### config.mk
export PLATFORM = asap7
export DESIGN_NAME = bnn_result_reader
export DESIGN_NICKNAME = d
export VERILOG_FILES = /design/src/rtl/bnn_result_reader.sv
export SDC_FILE = /design/constraint.sdc
export NUM_CORES = 1
export LEC_CHECK = 0
export BUFFER_PORTS_ARGS = -buffer_cell BUFx2_ASAP7_75t_R
export CAP_MARGIN = 10
export CORE_UTILIZATION = 40
export CORNER = TC
export CTS_BUF_LIST = BUFx8_ASAP7_75t_R
export CTS_CLUSTER_SIZE = 40
export DETAILED_ROUTE_END_ITERATION = 12
export PLACE_DENSITY_LB_ADDON = 0.12
export SKIP_LAST_GASP = 1
export SYNTH_ARGS = -nofsm -noshare
export SYNTH_HDL_FRONTEND = slang
export SYNTH_SLANG_ARGS = --single-unit
### constraint.sdc
# times in ps, capacitances in fF
create_clock -name clk_i -period 860 [get_ports clk_i]
set_input_delay 86 -clock clk_i [delete_from_list [all_inputs] [get_ports clk_i]]
set_output_delay 86 -clock clk_i [all_outputs]
set_load 1 [all_outputs]
### src/rtl/bnn_result_reader.sv
// Waits for the combinational BNN output to settle, captures the class scores,
// finds the winning class and streams {class, scores} as a ready/valid byte frame.
module bnn_result_reader #(
    parameter int N_CLASSES     = 10,
    parameter int SCORE_W       = 7,
    parameter int SETTLE_CYCLES = 2
) (
    input  logic                              clk_i,
    input  logic                              rst_ni,
    input  logic                              start_i,
    input  logic [N_CLASSES-1:0][SCORE_W-1:0] layer_i,
    output logic                              busy_o,
    output logic [3:0]                        class_o,
    output logic                              class_valid_o,
    output logic [7:0]                        tx_data_o,
    output logic                              tx_valid_o,
    input  logic                              tx_ready_i,
    output logic                              tx_last_o,
    output logic                              done_o
);

    localparam int IDX_W = $clog2(N_CLASSES + 1);

    typedef enum logic [2:0] {
        IDLE,
        SETTLE,
        CAPTURE,
        SCAN,
        SEND,
        DONE
    } state_t;

    state_t state, next_state;

    logic [3:0]                        settle_cnt;
    logic [IDX_W-1:0]                  cnt;
    logic [N_CLASSES-1:0][SCORE_W-1:0] scores;
    logic [SCORE_W-1:0]                best;
    logic [3:0]                        best_idx;
    logic [3:0]                        class_q;
    logic                              class_valid_q;
    logic                              cnt_at_end;

    // cnt doubles as the scan index and the frame byte index; both end at N_CLASSES
    assign cnt_at_end = (cnt == IDX_W'(N_CLASSES));

    always_ff @(posedge clk_i) begin
        if (!rst_ni) begin
            state <= IDLE;
        end else begin
            state <= next_state;
        end
    end

    always_comb begin
        next_state = state;
        case (state)
            IDLE:    if (start_i) next_state = SETTLE;
            SETTLE:  if (settle_cnt == 4'd1) next_state = CAPTURE;
            CAPTURE: next_state = SCAN;
            SCAN:    if (cnt_at_end) next_state = SEND;
            SEND:    if (tx_ready_i && cnt_at_end) next_state = DONE;
            DONE:    next_state = IDLE;
            default: next_state = IDLE;
        endcase
    end

    always_ff @(posedge clk_i) begin
        if (!rst_ni) begin
            settle_cnt    <= '0;
            cnt           <= '0;
            class_q       <= '0;
            class_valid_q <= 1'b0;
        end else begin
            case (state)
                IDLE: begin
                    if (start_i) settle_cnt <= 4'(SETTLE_CYCLES);
                end
                SETTLE: settle_cnt <= settle_cnt - 4'd1;
                CAPTURE: begin
                    cnt           <= '0;
                    class_valid_q <= 1'b0;
                end
                SCAN: begin
                    // the extra cycle after the last compare commits the winner
                    if (cnt_at_end) begin
                        class_q       <= best_idx;
                        class_valid_q <= 1'b1;
                        cnt           <= '0;
                    end else begin
                        cnt <= cnt + IDX_W'(1);
                    end
                end
                SEND: begin
                    if (tx_ready_i) cnt <= cnt + IDX_W'(1);
                end
                default: ;
            endcase
        end
    end

    // Datapath registers carry no reset; they are always rewritten in CAPTURE
    always_ff @(posedge clk_i) begin
        if (state == CAPTURE) begin
            scores   <= layer_i;
            best     <= '0;
            best_idx <= '0;
        end else if (state == SCAN && !cnt_at_end) begin
            if (scores[cnt] > best) begin
                best     <= scores[cnt];
                best_idx <= 4'(cnt);
            end
        end
    end

    always_comb begin
        busy_o        = (state != IDLE);
        tx_valid_o    = (state == SEND);
        tx_last_o     = (state == SEND) && cnt_at_end;
        done_o        = (state == DONE);
        class_o       = class_q;
        class_valid_o = class_valid_q;
        tx_data_o     = 8'd0;
        if (state == SEND) begin
            if (cnt == '0) tx_data_o = {4'b0000, class_q};
            else           tx_data_o = 8'(scores[cnt - IDX_W'(1)]);
        end
    end

endmodule

==> results of run 1 <==
## layout make-up
type                    instances  area, sq um
flip-flops and latches         97        28.30
fillers                      1082        114.2
multi-input cells             464        50.33
clock buffers                  10        1.750
well taps                     106        3.091
tie cells                       1      0.04374
inverters                      62        2.799
repair buffers                 92        6.809
clock inverters                 6        1.283
## cell usage after synthesis, drive strengths merged (2+ instances only)
| master | n | area (sq um) |
|---|---|---|
| NAND2 | 46 | 4.024 |
| NOR2 | 50 | 4.374 |
| XNOR2 | 5 | 0.8165 |
| DFFHQN | 97 | 28.29 |
| OA33 | 3 | 0.4374 |
| AO31 | 4 | 0.9331 |
| INV | 62 | 2.799 |
| OA22 | 4 | 0.5832 |
| AND4 | 9 | 0.9185 |
| AO32 | 4 | 0.4666 |
| AND3 | 19 | 1.662 |
| OAI22 | 2 | 0.2916 |
| AND2 | 65 | 5.861 |
| AO21 | 96 | 8.427 |
| OA31 | 2 | 0.4374 |
| BUF | 49 | 4.461 |
| AOI221 | 22 | 4.491 |
| OA211 | 35 | 4.082 |
| AO221 | 15 | 2.187 |
| AOI21 | 11 | 1.283 |
| AOI211 | 9 | 1.575 |
| AO211 | 3 | 0.6998 |
| OA21 | 22 | 2.245 |
| OR2 | 3 | 0.2624 |
| OR3 | 15 | 1.312 |
| OA222 | 8 | 1.400 |
| OAI21 | 2 | 0.2333 |
| AO22 | 3 | 0.3937 |
## worst max-delay path by stage
stage	startpoint	endpoint	slack (ps)	depth (start not counted)
after global routing	cnt[1]	tx_data_o[0]	221	8
after global placement	cnt[1]	tx_data_o[0]	315	8
after floorplan	cnt[0]	tx_data_o[2]	476	7
final	cnt[1]	tx_data_o[0]	234	8
after CTS	cnt[1]	tx_data_o[0]	245	8
after detailed placement	cnt[1]	tx_data_o[0]	312	8
## cells in the final DEF (no fill, tap or decap), drive strengths merged, types with 2 or more instances in the layout
| master | instances |
|---|---|
| BUF | 102 |
| DFFHQN | 97 |
| AO21 | 96 |
| AND2 | 65 |
| INV | 65 |
| NOR2 | 50 |
| NAND2 | 46 |
| OA211 | 35 |
| OA21 | 22 |
| AOI221 | 22 |
| AND3 | 19 |
| AO221 | 15 |
| OR3 | 15 |
| AOI21 | 11 |
| AND4 | 9 |
| AOI211 | 9 |
| OA222 | 8 |
| XNOR2 | 5 |
| OA22 | 4 |
| AO32 | 4 |
| AO31 | 4 |
| OA33 | 3 |
| OR2 | 3 |
| AO211 | 3 |
| AO22 | 3 |
| CKINVDC | 3 |
| OAI22 | 2 |
| OA31 | 2 |
| OAI21 | 2 |
## power groups by stage
stage	sequential [mW]	clock, mW	combinational [mW]
6_report	0.290	0.0984	0.302
3_5_place_dp	0.296	0	0.301
3_3_place_gp	0.296	0	0.299
5_1_grt	0.293	0.104	0.318
4_1_cts	0.290	0.100	0.303
2_1_floorplan	0.284	0	0.275
## layer usage
layer / global-route usage / up-vias / share of wire
M4: 0.02326 / 78 / 0.069
M7: 0 / - / 0
M6: 0 / 0 / 0
M3: 0.1637 / 328 / 0.47
M2: 0.1930 / 3498 / 0.41
M1: - / 2502 / -
M5: 0.03336 / 0 / 0.048
## kinds of logic (layout without fill, tap and decap cells)
| kind of cell | Yosys count | count (layout) | share of synthesized area |
|---|---|---|---|
| buffers and inverters | 111 | 170 | 0.08451 |
| xor gates and xnor gates | 5 | 5 | 0.009503 |
| adders and majority gates | 1 | 1 | 0.001527 |
| AOI/OAI and AO/OA | 246 | 246 | 0.3528 |
| other | 1 | 1 | 0.0005091 |
| and+or+nand+nor | 212 | 212 | 0.2220 |
| DFF | 97 | 97 | 0.3292 |
## flip-flops by register name, indices dropped and copies added, names as in the netlist
register,count
scores,70
best,7
best_idx,4
class_o,4
cnt,4
settle_cnt,4
state,3
class_valid_o,1
==> results.md, run 1 <==
- Run status: finished, final reports clean
- First-pass GRT wire length: around 3000 um
- Flop2flop setup slack: slightly above 300 ps
- DRC viols: 0
- Final Wtd Congestion: 0.5815
- Number of top-level pins: 91
- Kind of critical path: flop to output port
- Number of buffers and inverters on the critical path: 3
- Top FF cell, synth: DFFHQNx1_ASAP7_75t_R
- Share of the clock period used by the worst path: 0.7277
- Count of non-filler cells in the finished layout: 838
- Rows: 53
- Worst path max stage delay: 151 ps
- Worst relative slew slack: 0.2023
- Post-synth design cell area: 85.92 sq um
- Die span in x: 16.66 um
- Hold crit path type: primary input to flop
- Final wirelength: 1972 um
- Worst Setup Start Kind: flop
- Setup-failing EPs final: 0
- Inst Count DP: 822
- Worst reg2reg path depth: 8
- Endpoint of the lowest-slack register-to-register path: best[5]
- Cells after Synth: roughly 670
- Start of the worst register-to-register path: cnt[1]
- Worst-Margin Slew: 255.3 ps
- Detailed-routing iteration count for the pre-antenna-repair pass: 4
- Crit path max-delay family: flip-flops
- P_leak: 82.30 nW
- Sum of negative setup slack: 0 ps
- Final Max Tran Viols: 0
- WL M2: 810 um
- Post-CTS repair timing setup buffer count: 0
- Final cell utilization of the core: 0.4525
- Power consumption: approximately 0.69 mW
- Number of max-cap violations: 0
- Final Instance Area: 94.41 sq um
- Crit path cell chain: INVx4 > NAND2x1 > OA22x2 > OA211x2 > INVx1 > AND3x1 > OA21x2 > BUFx2
- Instance area at placement: 91.37 sq um
- Buffers from clock root to sink, at most: 2
- Mean routed wirelength per cell: 2.353 um
- Largest fanout on the critical path: 55
- IR drop worst, VDD: 1.512 mV
- M3 routed wirelength: 929 um
- Clock share of power: 0.143
- ANT nets after route: 0
- Number of cells traversed by the worst hold path: 2
- Number of vias in the routed layout: roughly 6,400
- Final worst setup slack: 234.2 ps
- Maximum clock skew at final layout: 3.933 ps
- Vias in the first global route: 5,854
- Required time at the worst-slack endpoint: 774 ps
- Floorplan die area: 277.4 sq um
- Number of antenna diodes: 0
- Post-synthesis async set-or-reset flop share: 0
- Total of buffers placed on input and output ports: 89
- Worst-Skew Late Latency: 57 ps
- Layout overhead on the synthesized area: 9.876%
- Die Span Y: 16.66 um
- Maximum number of pins on one net before global-route repair: 76
- Slowest CP cell: DFFHQNx2_ASAP7_75t_R
- 1st-iter DRT viols: 199
- Number of warnings reported in the yosys synthesis log: 1
- Avg Vias per Cell: 7.644
- TritonCTS clock tree: done
- Count of distinct cell types in the synthesized netlist: 46
- Average cell area after synthesis: 0.1277 sq um
- Arrival time of the worst setup path: between 500 and 600 ps
- Internal power consumption: approximately 0.43 mW
- Final-layout worst hold slack: 48.10 ps
- Kind of end point of the critical path: output port
- Core area: ~210 sq um
- Final net count: 801
- Sw Pwr: 0.2555 mW
- Post-Synthesis Net Count: 747
- Worst Hold Endpoint: scores[13]
- Hold-fix buffers, CTS: 0
- Peak Freq: 1.598 GHz
- Fin. Hold Viols: 0
- Clock root buffer: BUFx8_ASAP7_75t_R
- TritonCTS Buffers: 9
- Detailed Place HPWL: roughly 1500 um
- Initial Utilization: 0.4118
- Number of flip-flops and latches in the synthesized netlist: 97
- Sequential group share of total power: 0.420
- Shortest clock period the worst path allows after layout: 625.8 ps
- M4 wire len: 137 um
- GRT overflow: 0
- Number of levels the H-tree was split into: 3
- Register area share after synthesis: 0.3292
- Post-CTS sizing: 0
- Clock transition at the register clock pins on the worst setup and hold paths after CTS: approximately 21 ps
- Startpoint of the most critical hold path: layer_i[13]
- Share of cells above drive strength 1: 0.3661
- Setup WS pre-CTS: 312.0 ps
- GR Util All Layers: 0.08454
- Share of total power in combinational logic: 0.438
- Sw frac: 0.3704
- Setup repair after global routing missed its margin: false
- Total power density per cell area: 7308 mW/mm^2
- Number of clock sinks: 97
Power figures use the tool's default switching activity.
==> run 2, diff against run 1 <==
Settings changed: ABC_AREA set to 1.
Clock period 860 ps to 550 ps, I/O delays scaled along.
==> results.md, run 2 <==
- Average cell area after synthesis: 0.1185 sq um (-7.2%)
- Avg Vias per Cell: 7.194 (-5.9%)
- TritonCTS clock tree: done
- Rows: 55 (+3.8%)
- Buffers from clock root to sink, at most: 2 (unchanged)
- Final wirelength: 2179 um (+10%)
- Cells after Synth: 763 (+13%)
- Top FF cell, synth: DFFHQNx1_ASAP7_75t_R
- Floorplan die area: 290.2 sq um (+4.6%)
- Worst-Skew Late Latency: 57 ps (about the same)
- Most repeated cell in the gate-level netlist after synthesis: INVx1_ASAP7_75t_R
- Count of distinct cell types in the synthesized netlist: 37 (-20%)
- Flop2flop setup slack: 49 ps (-257 ps)
- Total of buffers placed on input and output ports: 89 (unchanged)
- Post-Synthesis Net Count: 837 (+12%)
- Final net count: 898 (+12%)
- 1st-iter DRT viols: 123 (-38%)
- ANT nets after route: 0 (unchanged)
- Fin. Hold Viols: 0 (unchanged)
- Arrival time of the worst setup path: 449 ps (-91 ps)
- Setup crit start: cnt[0]
- Final Wtd Congestion: 0.5864 (+0.84%)
- Setup-failing EPs final: 0 (unchanged)
- Detailed Place HPWL: 1641 um (+10%)
- Post-CTS repair timing setup buffer count: 0 (unchanged)
- Worst relative slew slack: 0.3386 (+0.1363)
- Number of top-level pins: 91 (unchanged)
- Initial Utilization: 0.4072 (-0.004654)
- Register area share after synthesis: 0.3128 (-0.01645)
- Max reg flops: 70 (unchanged)
- Post-synthesis async set-or-reset flop share: 0 (unchanged)
- Number of warnings reported in the yosys synthesis log: 1 (unchanged)
- Fill cell count: 1,152 (+6.5%)
- Sum of negative setup slack: 0 ps (unchanged)
- Post-CTS sizing: 0 (unchanged)
- DRC viols: 0 (unchanged)
- Maximum number of pins on one net before global-route repair: 54 (-29%)
- Number of max-cap violations: 0 (unchanged)
- Multi-input logic area: 51.57 sq um (+2.5%)
- Leading registers by flop count: scores (70), best (7)
- Worst-Margin Slew: 211.6 ps (-43.62 ps)
- Share of cells above drive strength 1: 0.2099 (-0.1562)
- Required time at the worst-slack endpoint: 495 ps (-279 ps)
- Post-synth design cell area: 90.44 sq um (+5.3%)
- Clock transition at the register clock pins on the worst setup and hold paths after CTS: 21 ps (about the same)
- Core area: 222.1 sq um (+6.5%)
- Register Area: 28.31 sq um (about the same)
- P_leak: 85.95 nW (+4.4%)
- Kind of critical path: flop to output port
- Instance area at placement: 96.01 sq um (+5.1%)
- Number of vias in the routed layout: 6,755 (+5.4%)
- Die span in x: 17.04 um (+2.3%)
- Clock root buffer: BUFx8_ASAP7_75t_R
- Number of clock sinks: 97 (unchanged)
- Worst Setup Start Kind: flop
- Hold crit path type: primary input to flop
- Share of the clock period used by the worst path: 0.9166
- Layout overhead on the synthesized area: 8.834%
- Leading cell types in the layout, fill and taps excluded: INVx1_ASAP7_75t_R, AO21x1_ASAP7_75t_R, DFFHQNx1_ASAP7_75t_R
- Synth top area share: 0.3128 (-0.01645)
- Number of flip-flops and latches in the synthesized netlist: 97 (unchanged)
- Largest fanout on the critical path: 52 (-5.5%)
- Peak Freq: 1.984 GHz
- Maximum clock skew at final layout: 4.015 ps (+0.08220 ps)
- First-pass GRT wire length: 3335 um (+11%)
- Setup repair after global routing missed its margin: false
- Die Span Y: 17.04 um (+2.3%)
- Top cells by area in the synthesized netlist: DFFHQNx1_ASAP7_75t_R, AO21x1_ASAP7_75t_R, NOR2x1_ASAP7_75t_R
- Detailed-routing iteration count for the pre-antenna-repair pass: 4 (unchanged)
- Mean routed wirelength per cell: 2.321 um (-1.4%)
- Vias in the first global route: 6,393 (+9.2%)
- Number of levels the H-tree was split into: 3 (unchanged)
- Total power density per cell area: 11,230 mW/mm^2 (+54%)
- Library cell occupying the most area in the post-synthesis netlist: DFFHQNx1_ASAP7_75t_R
- Final Max Tran Viols: 0 (unchanged)
- GRT overflow: 0 (unchanged)
- Shortest clock period the worst path allows after layout: 504.2 ps
- Hold-fix buffers, CTS: 0 (unchanged)
- Start of the worst register-to-register path: cnt[0]
- Run status: finished, final reports clean
- Number of antenna diodes: 0 (unchanged)
- IR drop worst, VDD: 3.360 mV (+120%)
- TritonCTS Buffers: 9 (unchanged)
- Largest register by flop count: scores
- Most common cell after layout, fill and taps aside: INVx1_ASAP7_75t_R
- Final-layout worst hold slack: 16.40 ps (-31.70 ps)
- GR Util All Layers: 0.09216 (+0.007614)
- Kind of end point of the critical path: output port
- Commonest cells in the synthesized netlist: INVx1_ASAP7_75t_R, AO21x1_ASAP7_75t_R, DFFHQNx1_ASAP7_75t_R, NOR2x1_ASAP7_75t_R, AND3x1_ASAP7_75t_R
- Startpoint of the most critical hold path: layer_i[65]
- Final Instance Area: 98.43 sq um (+4.3%)
run 2: cell types whose count changed in the layout (fill, tap and decap cells not counted), sizes merged, moves of 8 or more:
cell / previous run / this run
INV: 65 / 120
OA222: 8 / 0
AND3: 19 / 64
OA211: 35 / 9
AOI211: 9 / 1
NAND3: 1 / 16
AOI221: 22 / 7
NOR2: 50 / 78
AND4: 9 / 0
AND2: 65 / 13
BUF: 102 / 113
OAI21: 2 / 52
AOI21: 11 / 50
run 2: where the power goes:
group / total, mW / switching (mW) / internal (mW) / leakage [nW]
clock network: 0.152 / 0.0746 / 0.0772 / 3.22
registers: 0.422 / 0.0650 / 0.356 / 22.1
logic: 0.532 / 0.322 / 0.210 / 60.7
run 2: logic make-up after synthesis:
group / count (synthesis) / share of synthesized area
and+or+nand+nor: 228 / 0.2420
DFF: 97 / 0.3128
xor gates and xnor gates: 4 / 0.007255
other: 1 / 0.0004836
AOI/OAI and AO/OA: 266 / 0.3210
buffers and inverters: 167 / 0.1166
run 2: path summary, 6_finish.rpt:
kind / to / cells after the start
hold / removal: scores[65] / 2
setup reg to reg: best_idx[3] / 13
hold reg to reg: scores[38] / 2
setup / recovery: tx_data_o[0] / 10
run 2: area by class of cell:
| cell class | instances | share of cell area |
|---|---|---|
| Clock inverter | 4 | 0.003259 |
| Clock buffer | 12 | 0.02133 |
| Sequential cell | 97 | 0.2877 |
| Tap cell | 110 | 0.03259 |
| Tie cell | 1 | 0.0004444 |
| Inverter | 116 | 0.05362 |
| Timing Repair Buffer | 101 | 0.07717 |
| Multi-Input combinational cell | 498 | 0.5239 |
run 2: layer usage:
metal / part of all wire / vias up / track usage / wire length (um)
M5: 0.034 / 0 / 0.02568 / 73
M4: 0.075 / 68 / 0.02424 / 164
M7: 0 / - / 0 / 0
M6: 0 / 0 / 0 / 0
M3: 0.47 / 339 / 0.1805 / 1032
M2: 0.42 / 3671 / 0.2196 / 908
M1: - / 2677 / - / -
run 2: through the flow:
stage | std cells | setup slack [ps] | power (mW) | util
floorplan | 763 | 194.5 | 0.9108 | -
global placement | 923 | 86.02 | 0.9562 | 0.4322
detailed placement | 923 | 75.94 | 0.9617 | 0.4322
CTS | 939 | 53.45 | 1.110 | 0.4431
global route | 939 | 39.00 | 1.150 | 0.4431
finish | 939 | 45.84 | 1.106 | 0.4431
run 2: worst max-delay path: stages (launching register included):
cell	delay [ps]
DFFHQNx2_ASAP7_75t_R	74
BUFx6f_ASAP7_75t_R	39
NOR2x2_ASAP7_75t_R	52
BUFx3_ASAP7_75t_R	38
NOR2x1_ASAP7_75t_R	20
INVx1_ASAP7_75t_R	23
OAI22x1_ASAP7_75t_R	18
OR3x1_ASAP7_75t_R	30
OA21x2_ASAP7_75t_R	19
OA21x2_ASAP7_75t_R	26
BUFx2_ASAP7_75t_R	20
==> run 3, diff against run 2 <==
Clock period 550 ps to 412 ps, I/O delays scaled along.
==> results.md, run 3 (same netlist as run 2, synthesis figures left out) <==
- Endpoint of the lowest-slack register-to-register path: best_idx[3]
- Share of the clock period used by the worst path: 0.9690
- Number of buffers and inverters on the critical path: 3 (-1)
- Largest fanout on the critical path: 9 (-83%)
- Number of max-cap violations: 0 (unchanged)
- Required time at the worst-slack endpoint: 371 ps (-124 ps)
- Core area: 222.1 sq um (unchanged)
- Vias in the first global route: 6,392 (-0.016%)
- Crit path max-delay family: simple AND/OR/NAND/NOR gates
- GR Util All Layers: 0.09359 (+0.001436)
- Number of vias in the routed layout: 6,824 (+1.0%)
- Number of antenna diodes: 0 (unchanged)
- Arrival time of the worst setup path: 358 ps (-91 ps)
- Setup crit start: cnt[1]
- Buffers from clock root to sink, at most: 2 (unchanged)
- Floorplan die area: 290.2 sq um (unchanged)
- Setup WS pre-CTS: 10.54 ps (-65.40 ps)
- Total power density per cell area: 14,800 mW/mm^2 (+32%)
- Maximum clock skew at final layout: 4.609 ps (+0.5946 ps)
- Worst path max stage delay: 71 ps (-3 ps)
- Kind of critical path: flop to output port
- Clock root buffer: BUFx8_ASAP7_75t_R
- Share of cells above drive strength 1: 0.2415 (+0.03165)
- DRC viols: 0 (unchanged)
- Run status: finished, final reports clean
- Crit path cell chain: BUFx3 > AND2x2 > NOR2x1 > NOR2x1 > INVx2 > OR3x1 > OAI21x1 > AOI221x1 > BUFx2
- Worst-Skew Late Latency: 58 ps (about the same)
- Largest register by flop count: scores
- Die span in x: 17.04 um (unchanged)
- Worst-Margin Slew: 132.2 ps (-79.48 ps)
- Detailed Place HPWL: 1718 um (+4.7%)
- Start of the worst register-to-register path: cnt[0]
- 1st-iter DRT viols: 174 (+41%)
- Hold crit path type: primary input to flop
- Shortest clock period the worst path allows after layout: 399.2 ps
- Clock transition at the register clock pins on the worst setup and hold paths after CTS: 21 ps (about the same)
- Depth of the critical timing path with buffers and inverters included: 9 (-1)
- Number of clock sinks: 97 (unchanged)
- Setup-failing EPs final: 0 (unchanged)
- ANT nets after route: 0 (unchanged)
- M3 routed wirelength: 1050 um (+1.7%)
- Final net count: 926 (+3.1%)
- Mean routed wirelength per cell: 2.275 um (-2.0%)
- First-pass GRT wire length: 3392 um (+1.7%)
- GRT overflow: 0 (unchanged)
- P_leak: 93.23 nW (+8.5%)
- Final Wtd Congestion: 0.5956 (+1.6%)
- WL M2: 928 um (+2.2%)
- Final Max Tran Viols: 0 (unchanged)
- Number of levels the H-tree was split into: 3 (unchanged)
- Flop2flop setup slack: 13 ps (-36 ps)
- Worst reg2reg path depth: 15 (+2)
- IR drop worst, VDD: 4.801 mV (+43%)
- Fin. Hold Viols: 0 (unchanged)
- Most common cell after layout, fill and taps aside: INVx1_ASAP7_75t_R
- Die Span Y: 17.04 um (unchanged)
- Worst Setup Start Kind: flop
- Power consumption: 1.506 mW (+36%)
- Peak Freq: 2.505 GHz
- Slowest CP cell: DFFHQNx1_ASAP7_75t_R
- Leading registers by flop count: scores (70), best (7)
- Rows: 55 (unchanged)
- Initial Utilization: 0.4072 (unchanged)
- TritonCTS clock tree: done
- Detailed-routing iteration count for the pre-antenna-repair pass: 4 (unchanged)
- Final worst setup slack: 12.79 ps (-33.06 ps)
- TritonCTS Buffers: 9 (unchanged)
- Worst relative slew slack: 0.5870 (+0.2484)
- Fill cell count: 1,185 (+2.9%)
- Max reg flops: 70 (unchanged)
- Cell occurring most often along the worst timing path: NOR2x1_ASAP7_75t_R
- Layout overhead on the synthesized area: 12.49%
- Capturing element of the worst setup path: tx_data_o[3]
- M4 wire len: 160 um (-2.4%)
- Number of cells traversed by the worst hold path: 2 (unchanged)
- Number of top-level pins: 91 (unchanged)
- Final wirelength: 2200 um (+0.96%)
- Leading cell types in the layout, fill and taps excluded: INVx1_ASAP7_75t_R, AO21x1_ASAP7_75t_R, DFFHQNx1_ASAP7_75t_R
- Maximum number of pins on one net before global-route repair: 50 (-7.4%)
- Kind of end point of the critical path: output port
- Avg Vias per Cell: 7.057 (-1.9%)
- Total of buffers placed on input and output ports: 89 (unchanged)
- Setup repair after global routing missed its margin: true
run 3: cell count changes in the layout (fill, tap and decap cells not counted), sizes merged:
| cell | change |
|---|---|
| INV | +1 |
| BUF | +26 |
| CKINVDC | +1 |
run 3: per-layer routing:
metal  GRT usage  share of wire
M2        0.2233           0.42
M3        0.1881           0.48
M4       0.02424          0.073
M5       0.01944          0.025
M6             0         0.0023
M7             0              0
run 3: worst min path at each step:
stage	from	endpoint	slack, ps
floorplan	rst_ni	settle_cnt[1]	47
global placement	layer_i[68]	scores[68]	66
detailed placement	layer_i[68]	scores[68]	66
CTS	layer_i[68]	scores[68]	1
global route	layer_i[68]	scores[68]	0.5
finish	layer_i[68]	scores[68]	3
run 3: through the flow:
stage | hold WS [ps] | cells | utilization | setup TNS (ps) | cell area [sq um]
2_1_floorplan | 46.58 | 763 | - | 0 | 90.44
3_3_place_gp | 66.03 | 941 | 0.4412 | 0 | 97.99
3_5_place_dp | 66.33 | 941 | 0.4412 | 0 | 97.99
4_1_cts | 1.031 | 958 | 0.4533 | 0 | 100.7
5_1_grt | 0.4575 | 967 | 0.4580 | -3.030 | 101.7
6_report | 3.233 | 967 | 0.4580 | 0 | 101.7
run 3: final cells by class:
type / instances / area (sq um) / share of cell area
well taps: 110 / 3.208 / 0.03153
multi-input cells: 498 / 51.58 / 0.5070
clock inverters: 6 / 0.8311 / 0.008169
repair buffers: 129 / 10.67 / 0.1049
tie cells: 1 / 0.04374 / 0.0004299
flip-flops and latches: 97 / 28.31 / 0.2783
inverters: 116 / 5.336 / 0.05245
clock buffers: 10 / 1.750 / 0.01720
run 3: timing repair:
item | 4_1_cts | 5_1_grt
pin swaps | 0 | 5
gates resized for setup | 2 | 11
hold buffers | 0 | 1
hold endpoints to repair | 0 | 1
endpoints found under the setup margin | 7 | 17
setup buffers | 1 | 8
run 3: power breakdown:
part	internal (mW)	switching, mW	total (mW)
Clock	0.0918	0.110	0.202
Sequential	0.475	0.0879	0.563
Combinational	0.307	0.434	0.741
Total	0.874	0.632	1.51
